### config.mk
export PLATFORM = asap7
export DESIGN_NAME = axi4_dma_read_stream
export DESIGN_NICKNAME = d
export VERILOG_FILES = /design/src/rtl/axi4_dma_read_stream.sv
export SDC_FILE = /design/constraint.sdc
export NUM_CORES = 1
export LEC_CHECK = 0
export BUFFER_PORTS_ARGS = -buffer_cell BUFx4_ASAP7_75t_R
export CAP_MARGIN = 20
export CORE_MARGIN = 0.75
export CORE_UTILIZATION = 53
export CORNER = TC
export DETAILED_ROUTE_END_ITERATION = 16
export MAX_ROUTING_LAYER = M5
export PLACE_DENSITY = 0.83
export REMOVE_ABC_BUFFERS = 1
export SLEW_MARGIN = 20
export SYNTH_ARGS = -nofsm -noshare
export SYNTH_HDL_FRONTEND = slang
export SYNTH_SLANG_ARGS = --single-unit
### constraint.sdc
# times in ps, capacitances in fF
create_clock -name clk -period 540 [get_ports clk]
set_input_delay 27 -clock clk [delete_from_list [all_inputs] [get_ports clk]]
set_output_delay 27 -clock clk [all_outputs]
set_load 1 [all_outputs]
### src/rtl/axi4_dma_read_stream.sv
// AXI4 read-master DMA: fetches a contiguous block of beats in 4 KB-safe INCR bursts
// and forwards the read data unbuffered as an AXI4-Stream.
module axi4_dma_read_stream #(
    parameter int                      AXI_ID_WIDTH    = 6,
    parameter int                      AXI_ADDR_WIDTH  = 49,
    parameter int                      AXI_DATA_SIZE   = 4,
    parameter int                      AXI_DATA_WIDTH  = 8 << AXI_DATA_SIZE,
    parameter int                      AXI_LEN_WIDTH   = 8,
    parameter int                      LEN_WIDTH       = 32,
    parameter int                      MAX_BURST       = 16,
    parameter int                      MAX_OUTSTANDING = 4,
    parameter logic [AXI_ID_WIDTH-1:0] ARID            = '0
) (
    input  logic                      clk,
    input  logic                      reset,
    input  logic                      start,
    input  logic [AXI_ADDR_WIDTH-1:0] start_addr,
    input  logic [LEN_WIDTH-1:0]      start_len,
    output logic                      busy,
    output logic                      done,
    output logic                      err,
    output logic [AXI_ID_WIDTH-1:0]   m_axi4_arid,
    output logic [AXI_ADDR_WIDTH-1:0] m_axi4_araddr,
    output logic [AXI_LEN_WIDTH-1:0]  m_axi4_arlen,
    output logic [2:0]                m_axi4_arsize,
    output logic [1:0]                m_axi4_arburst,
    output logic                      m_axi4_arlock,
    output logic [3:0]                m_axi4_arcache,
    output logic [2:0]                m_axi4_arprot,
    output logic [3:0]                m_axi4_arqos,
    output logic                      m_axi4_aruser,
    output logic                      m_axi4_arvalid,
    input  logic                      m_axi4_arready,
    input  logic [AXI_ID_WIDTH-1:0]   m_axi4_rid,
    input  logic [AXI_DATA_WIDTH-1:0] m_axi4_rdata,
    input  logic [1:0]                m_axi4_rresp,
    input  logic                      m_axi4_rlast,
    input  logic                      m_axi4_rvalid,
    output logic                      m_axi4_rready,
    output logic [AXI_DATA_WIDTH-1:0] m_axis_tdata,
    output logic                      m_axis_tlast,
    output logic                      m_axis_tvalid,
    input  logic                      m_axis_tready
);
    localparam int OUT_W = $clog2(MAX_OUTSTANDING + 1);

    typedef enum logic [1:0] {IDLE, ISSUE, WAIT} state_t;

    state_t                    state;
    logic [AXI_ADDR_WIDTH-1:0] cur_addr;
    logic [LEN_WIDTH-1:0]      ar_remaining;
    logic [LEN_WIDTH-1:0]      rx_remaining;
    logic [LEN_WIDTH-1:0]      burst_beats;
    logic [LEN_WIDTH-1:0]      next_beats;
    logic [OUT_W-1:0]          outstanding;
    logic                      ar_fire;
    logic                      r_fire;
    logic                      r_last_fire;
    logic                      unused_sig;

    // Largest burst that fits the remaining length, the burst cap and the current 4 KB page.
    function automatic logic [LEN_WIDTH-1:0] burst_len(input logic [LEN_WIDTH-1:0] remaining,
                                                       input logic [11:0]          page_off);
        logic [LEN_WIDTH-1:0] page_beats;
        logic [LEN_WIDTH-1:0] beats;
        page_beats = LEN_WIDTH'((13'h1000 - {1'b0, page_off}) >> AXI_DATA_SIZE);
        beats      = remaining;
        if (beats > LEN_WIDTH'(MAX_BURST)) beats = LEN_WIDTH'(MAX_BURST);
        if (beats > page_beats) beats = page_beats;
        return beats;
    endfunction

    assign next_beats  = burst_len(ar_remaining, cur_addr[11:0]);
    assign ar_fire     = m_axi4_arvalid & m_axi4_arready;
    assign r_fire      = m_axi4_rvalid & m_axi4_rready;
    assign r_last_fire = r_fire & m_axi4_rlast;
    assign unused_sig  = ^{m_axi4_rid, start_addr[AXI_DATA_SIZE-1:0]};

    assign m_axi4_arid    = ARID;
    assign m_axi4_arsize  = 3'(AXI_DATA_SIZE);
    assign m_axi4_arburst = 2'b01;
    assign m_axi4_arlock  = 1'b0;
    assign m_axi4_arcache = 4'b0011;
    assign m_axi4_arprot  = 3'b000;
    assign m_axi4_arqos   = 4'b0000;
    assign m_axi4_aruser  = 1'b0;

    // Stream backpressure stalls the R channel directly; nothing is buffered.
    assign m_axis_tdata  = m_axi4_rdata;
    assign m_axis_tvalid = m_axi4_rvalid & busy;
    assign m_axi4_rready = m_axis_tready & busy;
    assign m_axis_tlast  = (rx_remaining == LEN_WIDTH'(1));

    always_ff @(posedge clk) begin
        if (reset) begin
            state          <= IDLE;
            busy           <= 1'b0;
            done           <= 1'b0;
            err            <= 1'b0;
            m_axi4_arvalid <= 1'b0;
            m_axi4_araddr  <= '0;
            m_axi4_arlen   <= '0;
            cur_addr       <= '0;
            ar_remaining   <= '0;
            rx_remaining   <= '0;
            burst_beats    <= '0;
            outstanding    <= '0;
        end else begin
            done <= 1'b0;
            if (r_fire) begin
                rx_remaining <= rx_remaining - LEN_WIDTH'(1);
                if (m_axi4_rresp != 2'b00) err <= 1'b1;
            end
            if (ar_fire && !r_last_fire) outstanding <= outstanding + OUT_W'(1);
            else if (!ar_fire && r_last_fire) outstanding <= outstanding - OUT_W'(1);

            case (state)
                IDLE: begin
                    if (start) begin
                        err <= 1'b0;
                        if (start_len != '0) begin
                            cur_addr     <= {start_addr[AXI_ADDR_WIDTH-1:AXI_DATA_SIZE],
                                             {AXI_DATA_SIZE{1'b0}}};
                            ar_remaining <= start_len;
                            rx_remaining <= start_len;
                            busy         <= 1'b1;
                            state        <= ISSUE;
                        end else begin
                            done <= 1'b1;
                        end
                    end
                end
                ISSUE: begin
                    // arvalid drops after every handshake, so at most one AR per two cycles.
                    if (ar_fire) begin
                        cur_addr       <= cur_addr + (AXI_ADDR_WIDTH'(burst_beats) << AXI_DATA_SIZE);
                        ar_remaining   <= ar_remaining - burst_beats;
                        m_axi4_arvalid <= 1'b0;
                        if (ar_remaining == burst_beats) state <= WAIT;
                    end else if (!m_axi4_arvalid && outstanding < OUT_W'(MAX_OUTSTANDING) &&
                                 ar_remaining != '0) begin
                        m_axi4_arvalid <= 1'b1;
                        m_axi4_araddr  <= cur_addr;
                        m_axi4_arlen   <= AXI_LEN_WIDTH'(next_beats - LEN_WIDTH'(1));
                        burst_beats    <= next_beats;
                    end
                end
                WAIT: begin
                    if (rx_remaining == '0 && outstanding == '0) begin
                        done  <= 1'b1;
                        busy  <= 1'b0;
                        state <= IDLE;
                    end
                end
                default: state <= IDLE;
            endcase
        end
    end
endmodule
Word level (Yosys, flattened, before mapping)
Index checks and enable logic that the tools add are counted.
{"block": "op_classes", "add_sub_neg": 7, "order_cmp": 3, "n_eq_ne": 9, "muxes": 36, "bitwise_logic": 6, "reduce_logical": 23}
{"op": "32-bit two-way mux", "count": 9}
{"op": "49-bit two-way mux", "count": 3}
{"op": "49-bit one-hot mux with 2 select lines", "count": 1}
{"op": "32-bit one-hot mux with 2 select lines", "count": 1}
{"op": "32-bit nonzero test", "count": 2}
{"op": "49-bit by 36-bit adder with 49-bit output", "count": 1}
{"op": "32-bit by 1-bit equality test with 1-bit output, second input constant", "count": 1}
{"op": "32-bit equality test", "count": 1}
{"op": "32-bit by 28-bit greater-than comparator with 1-bit output", "count": 1}
{"op": "32-bit by 5-bit greater-than comparator with 1-bit output, second input constant", "count": 1}
{"op": "32-bit zero test", "count": 1}
{"op": "32-bit by 1-bit subtractor with 32-bit output, second input constant", "count": 1}
{"op": "32-bit subtractor", "count": 1}
{"op": "13-bit by 12-bit subtractor with 14-bit output, first input constant", "count": 1}
{"op": "1-bit two-way mux", "count": 12}
{"op": "2-bit two-way mux", "count": 5}
{"op": "2-bit inequality test, second input constant", "count": 5}
{"op": "2-bit nonzero test", "count": 5}
{"op": "4-bit AND reduction", "count": 2}
{"op": "8-bit by 1-bit subtractor with 8-bit output, second input constant", "count": 1}
{"op": "3-bit two-way mux", "count": 2}
{"op": "2-bit one-hot mux with 3 select lines", "count": 1}
{"op": "1-bit bitwise AND", "count": 5}
{"op": "1-bit logical AND", "count": 5}
{"op": "13 further kinds", "count": 16}
{"block": "word_totals", "regBits": 211, "input_bits": 224, "output_inout_bits": 216, "word_cells": 96}

Logic depth before layout (Yosys ltp)
Gate-level depths: netlist of the first run.
{"block": "logic_depth", "ltp_word": 6, "depth_mapped": 14, "depth_no_buf": 13}

Worst setup path after synthesis of the first run
Ideal clock, no wire load.
{"block": "synth_path", "kind": "register to register", "start": "reg burst_beats[1]", "end": "reg cur_addr[27]", "setup_ps": 21.5, "arrival_ps": 432.0, "required_ps": 518.5, "slack_ps": 86.5, "path_stages_with_launch": 13, "n_path_buf": 0, "period_less_slack_ps": 453.5, "path_cell_list": "DFFHQNx1 -> INVx1 -> FAx1 -> INVx1 -> FAx1 -> MAJx2 -> MAJx2 -> OR4x1 -> OR5x1 -> OR3x1 -> OR3x1 -> AO21x1 -> AOI21x1"}
{"block": "synth_via", "elab_chain_cells": 3}
{"element": "start: declaration", "line_no": "53", "rtl": "logic [LEN_WIDTH-1:0] burst_beats;"}
{"element": "start signal: assignment", "line_no": "145", "rtl": "burst_beats <= next_beats;"}
{"element": "49-bit by 36-bit adder with 49-bit output", "line_no": "136", "rtl": "cur_addr <= cur_addr + (AXI_ADDR_WIDTH'(burst_beats) << AXI_DATA_SIZE);"}
{"element": "49-bit two-way mux", "line_no": "135", "rtl": "if (ar_fire) begin"}
{"element": "49-bit one-hot mux with 2 select lines", "line_no": "117", "rtl": "case (state)"}
{"element": "end signal: assignment", "line_no": "122", "rtl": "cur_addr <= {start_addr[AXI_ADDR_WIDTH-1:AXI_DATA_SIZE],"}
{"element": "end signal: assignment", "line_no": "136"}
{"element": "end: declaration", "line_no": "50", "rtl": "logic [AXI_ADDR_WIDTH-1:0] cur_addr;"}
Every way passes these cells. The select of a mux whose other input is x is not followed.
A chain may end at the register's enable or synchronous reset.

Worst setup path in the final report of the first run
{"block": "layout_path", "start": "reg cur_addr[4]", "end": "reg cur_addr[27]"}
{"block": "layout_via", "elab_chain_cells": 3}
{"element": "49-bit by 36-bit adder with 49-bit output", "line_no": "136"}
{"element": "49-bit two-way mux", "line_no": "135"}
{"element": "49-bit one-hot mux with 2 select lines", "line_no": "117"}
Every way passes these cells. The select of a mux whose other input is x is not followed.

==> flow_summary.toml, run 1 <==
[status]
status = "finished, final reports clean"

[floorplan]
ios = 440
core_area_um2 = 311
initial_utilization = 0.538
die_w_um = 19.3
fp-row-count = 65
die-area_um2 = 371
fp.dieH_um = 19.3

[setup_path]
arrival_ps = 558
reg2reg_slack_ps = 48
reg2reg_depth = 12
required_ps = 606
critPathLaunchType = "flop"
end_kind = "flop"
reg2reg_from = "cur_addr[4]"
timing.rr.end = "cur_addr[27]"
crit_path_max_fanout = 9
path_class = "flop to flop"

[logic_synthesis]
synth_xor_area_frac = 0.0422
async_flop_share = 0
synth_compound_area_frac = 0.266
yosys.area_share.adder = 0.0124
ys_warn_count = 1
synth.avg_cell_area_um2 = 0.117
netlist.area_leader.share = 0.302
yosysTopAreaCell = "DFFHQNx1"
synth_comb_area_leader = "compound AO/OA/AOI/OAI gates"
synth.most_common_cell = "BUFx2"
synthTopCellsByArea = "DFFHQNx1, BUFx2, AO21x1"
synth-simple-area-share = 0.233
synth_cell_types = 42
synthFlopType = "DFFHQNx1"
synthTopCellsByCount = "BUFx2, DFFHQNx1, AO21x1"
synthCells = 1433
synth_seq_cells = 173
synth_area_um2 = 167
ys_seq_area_frac = 0.302

[clock_tree]
cts_setup_buffers = 0
cts_hold_buf = 80
root_buffer = "BUFx4"
cts_resized = 0
clkTransAtPathRegs_ps = 19
cts.sinks = 173
cts_buffers = 17
cts_tree = "built"
htree_levels = 4
clock_latency_ps = 88
clockBufferDepth = 2

[timing]
worst_pin_slew_ps = 213
setup_viol = 0
skew_ps = 7.01
hold_viol = 0
slew_headroom = 0.333
drv_slew = 0
fin_ws_ps = 48.5
post-route-min-period_ps = 492
fin_crit_sh = 0.910
rsz0062_at_grt = "false"
maxClockFrequency_mhz = 2030

[min_path]
hold_start = "start_len[6]"
holdPathStages = 5
min_path_type = "primary input to flop"
min_to = "ar_remaining[6]"

[finish]
drive_above_1_share = 0.392
layout.nets = 1702
final_util = 0.588
syn2layout_area_growth_pct = 9.29
num_antenna_cells = 0
fin_cells = 1616

[job]
cap_violations = 0

[pwr]
power_leakage_nw = 163
vdd_drop_max_mv = 2.80
powerDensity_nw_per_um2 = 6220
finalPower_w = 0.00114

[drt]
via_per_inst = 8.38
antenna_left = 0
wire_per_inst_um = 3.68
routed_wl_mm = 5.94
drtPass1Iterations = 4
drt_iter0_drc = 484
vias = 13549
drcViolationCount = 0

[grt]
grt_max_degree = 83
grt_pass1_wl_mm = 8.22
grt_usage = 0.249
gr-total-overflow = 0
grt_pass1_vias = 11892

[placement]
post-place-cells = 1501
dp_slack_ps = 65.4
post-dp-hpwl_mm = 4.78
portBuffers = 145
gp_congestion = 0.736
registers in the layout, indices dropped and copies added, names as in the netlist:
register,flops
cur_addr,45
m_axi4_arlen,5
ar_remaining,32
m_axi4_araddr,45
done,1
state,2
m_axi4_arvalid,1
busy,1
err,1
rx_remaining,32
outstanding,3
burst_beats,5
cell usage in the layout (no fill, tap or decap), drive strengths merged:
cell type  instances
TIEHI              4
TIELO             24
OA211             78
NAND3              3
AOI22              3
OR3               53
OA31               3
AO32              10
OR4               25
FA                 5
NAND2             79
OAI21             24
OA22               4
OR5               14
DFFHQN           173
AO21             140
CKINVDC            4
AND4              36
OR2                9
XNOR2             37
AND3              68
AOI221             4
AND5              18
MAJ                8
AO22               7
XOR2               7
INV              135
AOI21             40
AOI211             8
OA21              57
BUF              267
NOR2              23
OAI22              7
AO221             15
AO222              1
AND2              91
AO31               2
stage by stage:
stage / cell area [µm²] / hold slack (ps) / TNS (ps)
finish: 183 / 3.20 / 0
global route: 183 / 0.220 / 0
CTS: 183 / 0.212 / 0
detailed placement: 170 / 54.1 / 0
global placement: 170 / 54.1 / 0
floorplan: 150 / 21.7 / -4785
critical path, cell delays in order, from the launching register on:
cell and delay [ps]:
DFFHQNx1 78, NOR2x1 24, FAx1 29, INVx1 22, FAx1 28, MAJx2 37
MAJx2 41, OR4x1 52, OR5x1 53, OR3x1 36, OR3x1 31, AO21x1 23
AOI21x1 13
kinds of logic (layout without fill, tap and decap cells):
group | Yosys count | after routing
xor gates and xnor gates | 44 | 44
AOI/OAI and AO/OA | 403 | 403
buffers and inverters | 379 | 406
DFF | 173 | 173
other | 2 | 28
adders and majority gates | 13 | 13
and+or+nand+nor | 419 | 419
per-layer routing:
layer,routed length [µm],track usage,vias up,share of wire
M2,1510,0.328,6946,0.25
M6,0,-,0,0
M7,0,-,-,0
M4,1680,0.234,472,0.28
M3,1820,0.247,1234,0.31
M5,931,0.180,0,0.16
M1,-,-,4897,-
power by group:
part / leakage [nW] / total [W] / internal [W] / switching (W)
clock: 8.13 / 0.000349 / 0.000171 / 0.000178
sequential: 38.8 / 0.000462 / 0.000428 / 0.0000336
combinational: 116 / 0.000326 / 0.000170 / 0.000156
total: 163 / 0.00114 / 0.000769 / 0.000368
area by class of cell:
cell class                      count  area [µm²]
Tap cell                          130        3.79
Timing Repair Buffer              248        22.8
Inverter                          126        5.54
Tie cell                           28        1.22
Multi-Input combinational cell    879        92.6
Clock buffer                       19        3.92
Clock inverter                     13        2.43
Sequential cell                   173        50.4
Fill cell                        1489         128
worst max path at each step:
stage | to | cells after the start | slack [ps] | startpoint
final | cur_addr[27] | 12 | 48 | cur_addr[4]
after global routing | cur_addr[27] | 12 | 34 | cur_addr[4]
after CTS | cur_addr[27] | 12 | 54 | cur_addr[4]
after detailed placement | cur_addr[27] | 12 | 65 | cur_addr[4]
after global placement | cur_addr[27] | 12 | 69 | cur_addr[4]
after floorplan | ar_remaining[10] | 7 | -99 | start_len[4]
Power figures use the tool's default switching activity.
==> run 2, diff against run 1 <==
--- a/config.mk
+++ b/config.mk
@@ -7,9 +7,9 @@
 export LEC_CHECK = 0
 export BUFFER_PORTS_ARGS = -buffer_cell BUFx4_ASAP7_75t_R
 export CAP_MARGIN = 20
-export CORE_MARGIN = 0.75
 export CORE_UTILIZATION = 53
 export CORNER = TC
+export CTS_BUF_LIST = BUFx2_ASAP7_75t_R BUFx4_ASAP7_75t_R BUFx8_ASAP7_75t_R
 export DETAILED_ROUTE_END_ITERATION = 16
 export MAX_ROUTING_LAYER = M5
 export PLACE_DENSITY = 0.83
==> run 2 against run 1 <==
Against the previous run: register-to-register slack improved by 7 ps; die area grew 5.3%; highest routed layer unchanged; worst setup slack improved by 6.5 ps; combinational power barely moved; worst hold slack worse by 1.6 ps; final area decreased by 0.16%.
==> flow_summary.toml, run 2 (synthesis results as in run 1) <==
[setup_path]
crit_start = "burst_beats[1]"
critical_path.cell_chain = "INVx1, FAx1, INVx1, FAx1, MAJx2, MAJx2, OR4x1, OR5x1, OR3x1, OR3x1, AO21x1, AOI21x1"
slowest_stage = "DFFHQNx1"
arrival_ps = 553
critical_path.max_stage_delay_ps = 60
reg2reg_slack_ps = 55
reg2reg_from = "burst_beats[1]"
timing.rr.end = "cur_addr[27]"
path_class = "flop to flop"
reg2reg_depth = 12
end_kind = "flop"
required_ps = 608
crit_end = "cur_addr[27]"
crit_path_max_fanout = 9
critPathLaunchType = "flop"

[floorplan]
die_w_um = 19.8
fp.dieH_um = 19.8
die-area_um2 = 391
fp-row-count = 65
ios = 440
initial_utilization = 0.538
core_area_um2 = 311

[grt]
grt_pass1_wl_mm = 8.20
grt_pass1_vias = 12003
grt_max_degree = 89
grt_usage = 0.234
gr-total-overflow = 0

[clock_tree]
clock_latency_ps = 85
cts_hold_buf = 71
cts_tree = "built"
cts.sinks = 173
cts_resized = 0
clkTransAtPathRegs_ps = 21
htree_levels = 4
clockBufferDepth = 2
root_buffer = "BUFx4"
cts_setup_buffers = 0
cts_buffers = 17

[timing]
slew_headroom = 0.498
finalSetupTns_ps = 0
post-route-min-period_ps = 485
worst_pin_slew_ps = 161
fin_crit_sh = 0.898
fin_ws_ps = 55.0
drv_slew = 0
maxClockFrequency_mhz = 2060
hold_viol = 0
hold_ws_ps = 1.62
rsz0062_at_grt = "false"
setup_viol = 0
skew_ps = 8.04

[pwr]
finalPower_w = 0.00109
powerDensity_nw_per_um2 = 5990
vdd_drop_max_mv = 2.40
power_leakage_nw = 162

[drt]
vias = 13526
antenna_left = 0
routed_wl_mm = 5.97
drtPass1Iterations = 4
wire_per_inst_um = 3.69
drt_iter0_drc = 421
drcViolationCount = 0
via_per_inst = 8.38

[placement]
dp_slack_ps = 59.0
portBuffers = 145
gp_congestion = 0.703
post-place-cells = 1501
post-dp-hpwl_mm = 4.79

[finish]
fin_cells = 1615
final_cell_mix = "DFFHQNx1, BUFx4, AO21x1"
drive_above_1_share = 0.392
layout.cells.most_common = "DFFHQNx1"
largest_registers = "cur_addr: 45 flops, m_axi4_araddr: 45 flops"
n_fill_cell = 1482
layout.nets = 1701
regArea_um2 = 50.4
multi_input_area_um2 = 92.6
num_antenna_cells = 0
syn2layout_area_growth_pct = 9.11

[job]
cap_violations = 0

[status]
status = "finished, final reports clean"

[min_path]
min_path_type = "primary input to flop"
-- run 2: critical path: cells and delay by family, from the launching register on --
kind / cells / cell delay [ps]
simple gates: 4 / 172
fa+ha+maj: 4 / 146
flops: 1 / 60
buf+inv: 2 / 56
compound gates: 2 / 35
-- run 2: final cells by class --
class                           count  share of cell area
Timing Repair Buffer              247               0.125
Multi-Input combinational cell    879               0.507
Tap cell                          130              0.0208
Tie cell                           28             0.00671
Clock buffer                       17              0.0159
Clock inverter                     15              0.0171
Sequential cell                   173               0.276
Inverter                          126              0.0304
-- run 2: worst min-delay path by stage --
stage                                 from                to  slack [ps]  depth (start not counted)
final                        start_len[24]  rx_remaining[24]           2                          4
after detailed placement  m_axi4_rdata[15]  m_axis_tdata[15]          54                          0
after floorplan                      reset  ar_remaining[11]          22                          1
after global routing         start_len[24]  rx_remaining[24]         0.3                          4
after CTS                    start_len[30]  rx_remaining[30]         0.2                          4
after global placement    m_axi4_rdata[15]  m_axis_tdata[15]          54                          0
-- run 2: routing by layer --
metal  track usage  routed length, µm  up-vias
M7               -                  0        -
M6               -                  0        0
M5           0.164                897        0
M4           0.224               1700      438
M3           0.233               1840     1216
M2           0.307               1530     6977
M1               -                  -     4895
-- run 2: per-stage QoR --
step,instance area [µm²],util
floorplan,150,-
finish,182,0.587
detailed placement,170,0.548
global route,182,0.587
global placement,170,0.548
CTS,182,0.584
-- run 2: power by group --
group	total [W]	switching, W	leakage, nW	internal (W)
clock network	0.000306	0.000180	6.57	0.000126
registers	0.000460	0.0000330	38.8	0.000427
logic	0.000327	0.000157	117	0.000169
==> run 3, diff against run 2 <==
==> constraint.sdc (replaced) <==
# times in ps, capacitances in fF
create_clock -name clk -period 515 [get_ports clk]
set_input_delay 25.75 -clock clk [delete_from_list [all_inputs] [get_ports clk]]
set_output_delay 25.75 -clock clk [all_outputs]
set_load 1 [all_outputs]
==> run 3 against run 2 <==
Against the previous run: register-to-register slack worse by 27 ps; critical path depth stayed put; critical endpoint unchanged; fmax is 0.32% lower; sequential power is 4.8% higher; power is 5.1% higher; via count is 0.67% higher; final cell count is 0.37% higher; flip-flop and latch count stayed put; clock power is 5% higher; worst hold slack better by 3.7 ps; worst setup slack worse by 27 ps; sequential share of layout area is 0.14 points lower.
==> flow_summary.toml, run 3 (synthesis results as in run 1) <==
[floorplan]
die_w_um = 19.8
fp.dieH_um = 19.8
initial_utilization = 0.538
die-area_um2 = 391
core_area_um2 = 311
ios = 440
fp-row-count = 65

[drt]
routed_wl_mm = 5.99
wire_per_inst_um = 3.70
drtPass1Iterations = 4
antenna_left = 0
via_per_inst = 8.40
drt_iter0_drc = 328
vias = 13617
drcViolationCount = 0

[finish]
final_cell_mix = "DFFHQNx1, BUFx4, AO21x1"
final_util = 0.590
drive_above_1_share = 0.394
syn2layout_area_growth_pct = 9.66
largest_registers = "cur_addr: 45 flops, m_axi4_araddr: 45 flops"
fin_cells = 1621
num_antenna_cells = 0
layout.nets = 1707
finish.instance_area_um2 = 183
layout.cells.most_common = "DFFHQNx1"

[setup_path]
crit_path_max_fanout = 9
required_ps = 583
arrival_ps = 555
end_kind = "flop"
reg2reg_depth = 12
critPathLaunchType = "flop"
path_class = "flop to flop"

[timing]
maxClockFrequency_mhz = 2060
hold_viol = 0
fin_ws_ps = 28.5
drv_slew = 0
hold_ws_ps = 5.32
worst_pin_slew_ps = 148
fin_crit_sh = 0.945
setup_viol = 0
slew_headroom = 0.537
rsz0062_at_grt = "false"
skew_ps = 7.66
post-route-min-period_ps = 487

[grt]
grt_usage = 0.234
grt_max_degree = 65
grt_pass1_vias = 11907
grt_pass1_wl_mm = 8.17
gr-total-overflow = 0

[clock_tree]
cts_resized = 0
root_buffer = "BUFx4"
cts_tree = "built"
cts.sinks = 173
cts_setup_buffers = 0
htree_levels = 4
clkTransAtPathRegs_ps = 22
clock_latency_ps = 85
clockBufferDepth = 2
cts_buffers = 17

[placement]
post-dp-hpwl_mm = 4.82
dp_slack_ps = 32.7
post-place-cells = 1505
gp_congestion = 0.699
portBuffers = 145
placed_cell_area_um2 = 171

[min_path]
min_path_type = "primary input to flop"
holdPathStages = 4

[pwr]
clkPwrFrac = 0.279
combinationalPowerShare = 0.301
vdd_drop_max_mv = 2.36
switching_share = 0.338
power_leakage_nw = 163
intPower_w = 0.000759
powerDensity_nw_per_um2 = 6260
seqPwrFrac = 0.420
p_switching_w = 0.000388

[job]
cap_violations = 0

[status]
status = "finished, final reports clean"
run 3: changes by cell type in the layout (fill, tap and decap cells not counted), sizes merged:
cell	before	now
CKINVDC	6	8
BUF	264	270
INV	135	133
run 3: routing by layer:
layer / wire (µm) / global-route usage / part of all wire / vias up
M4: 1720 / 0.228 / 0.29 / 492
M2: 1510 / 0.300 / 0.25 / 7015
M5: 911 / 0.167 / 0.15 / 0
M1: - / - / - / 4907
M6: 0 / - / 0 / 0
M7: 0 / - / 0 / -
M3: 1860 / 0.231 / 0.31 / 1203
run 3: worst paths after layout:
| kind | slack [ps] | to | from |
|---|---|---|---|
| setup reg to reg | 28 | cur_addr[27] | burst_beats[1] |
| hold / removal | 5 | rx_remaining[23] | start_len[23] |
| hold reg to reg | 62 | m_axi4_arlen[6] | m_axi4_arlen[6] |
| setup / recovery | 28 | cur_addr[27] | burst_beats[1] |
run 3: through the flow:
| stage | power [W] | TNS (ps) |
|---|---|---|
| 3_3_place_gp | 0.000822 | 0 |
| 6_report | 0.00115 | 0 |
| 4_1_cts | 0.00114 | 0 |
| 5_1_grt | 0.00117 | 0 |
| 3_5_place_dp | 0.000827 | 0 |
| 2_1_floorplan | 0.000747 | -7884 |
run 3: cell type report:
class | count | area, µm²
tie | 28 | 1.22
tap | 130 | 3.79
multi-input combinational | 879 | 92.6
clock buffer | 17 | 2.90
sequential | 173 | 50.4
inverter | 126 | 5.54
timing repair buffer | 253 | 23.4
fill | 1475 | 127
clock inverter | 15 | 3.48
run 3: worst max-delay path: stages (launching register included):
cell,delay (ps)
DFFHQNx1,61
INVx1,34
FAx1,38
INVx1,23
FAx1,28
MAJx2,37
MAJx2,41
OR4x1,52
OR5x1,54
OR3x1,35
OR3x1,31
AO21x1,23
AOI21x1,12
run 3: power groups by stage:
| stage | clock [W] | combinational [W] | sequential [W] |
|---|---|---|---|
| 2_1_floorplan | 0 | 0.000254 | 0.000493 |
| 3_3_place_gp | 0 | 0.000325 | 0.000497 |
| 3_5_place_dp | 0 | 0.000329 | 0.000498 |
| 4_1_cts | 0.000319 | 0.000341 | 0.000482 |
| 5_1_grt | 0.000331 | 0.000357 | 0.000484 |
| 6_report | 0.000321 | 0.000345 | 0.000482 |
run 3: timing repair:
item,CTS,global route
hold buffers,77,7
endpoints found under the hold margin,80,7
setup endpoints to repair,0,0
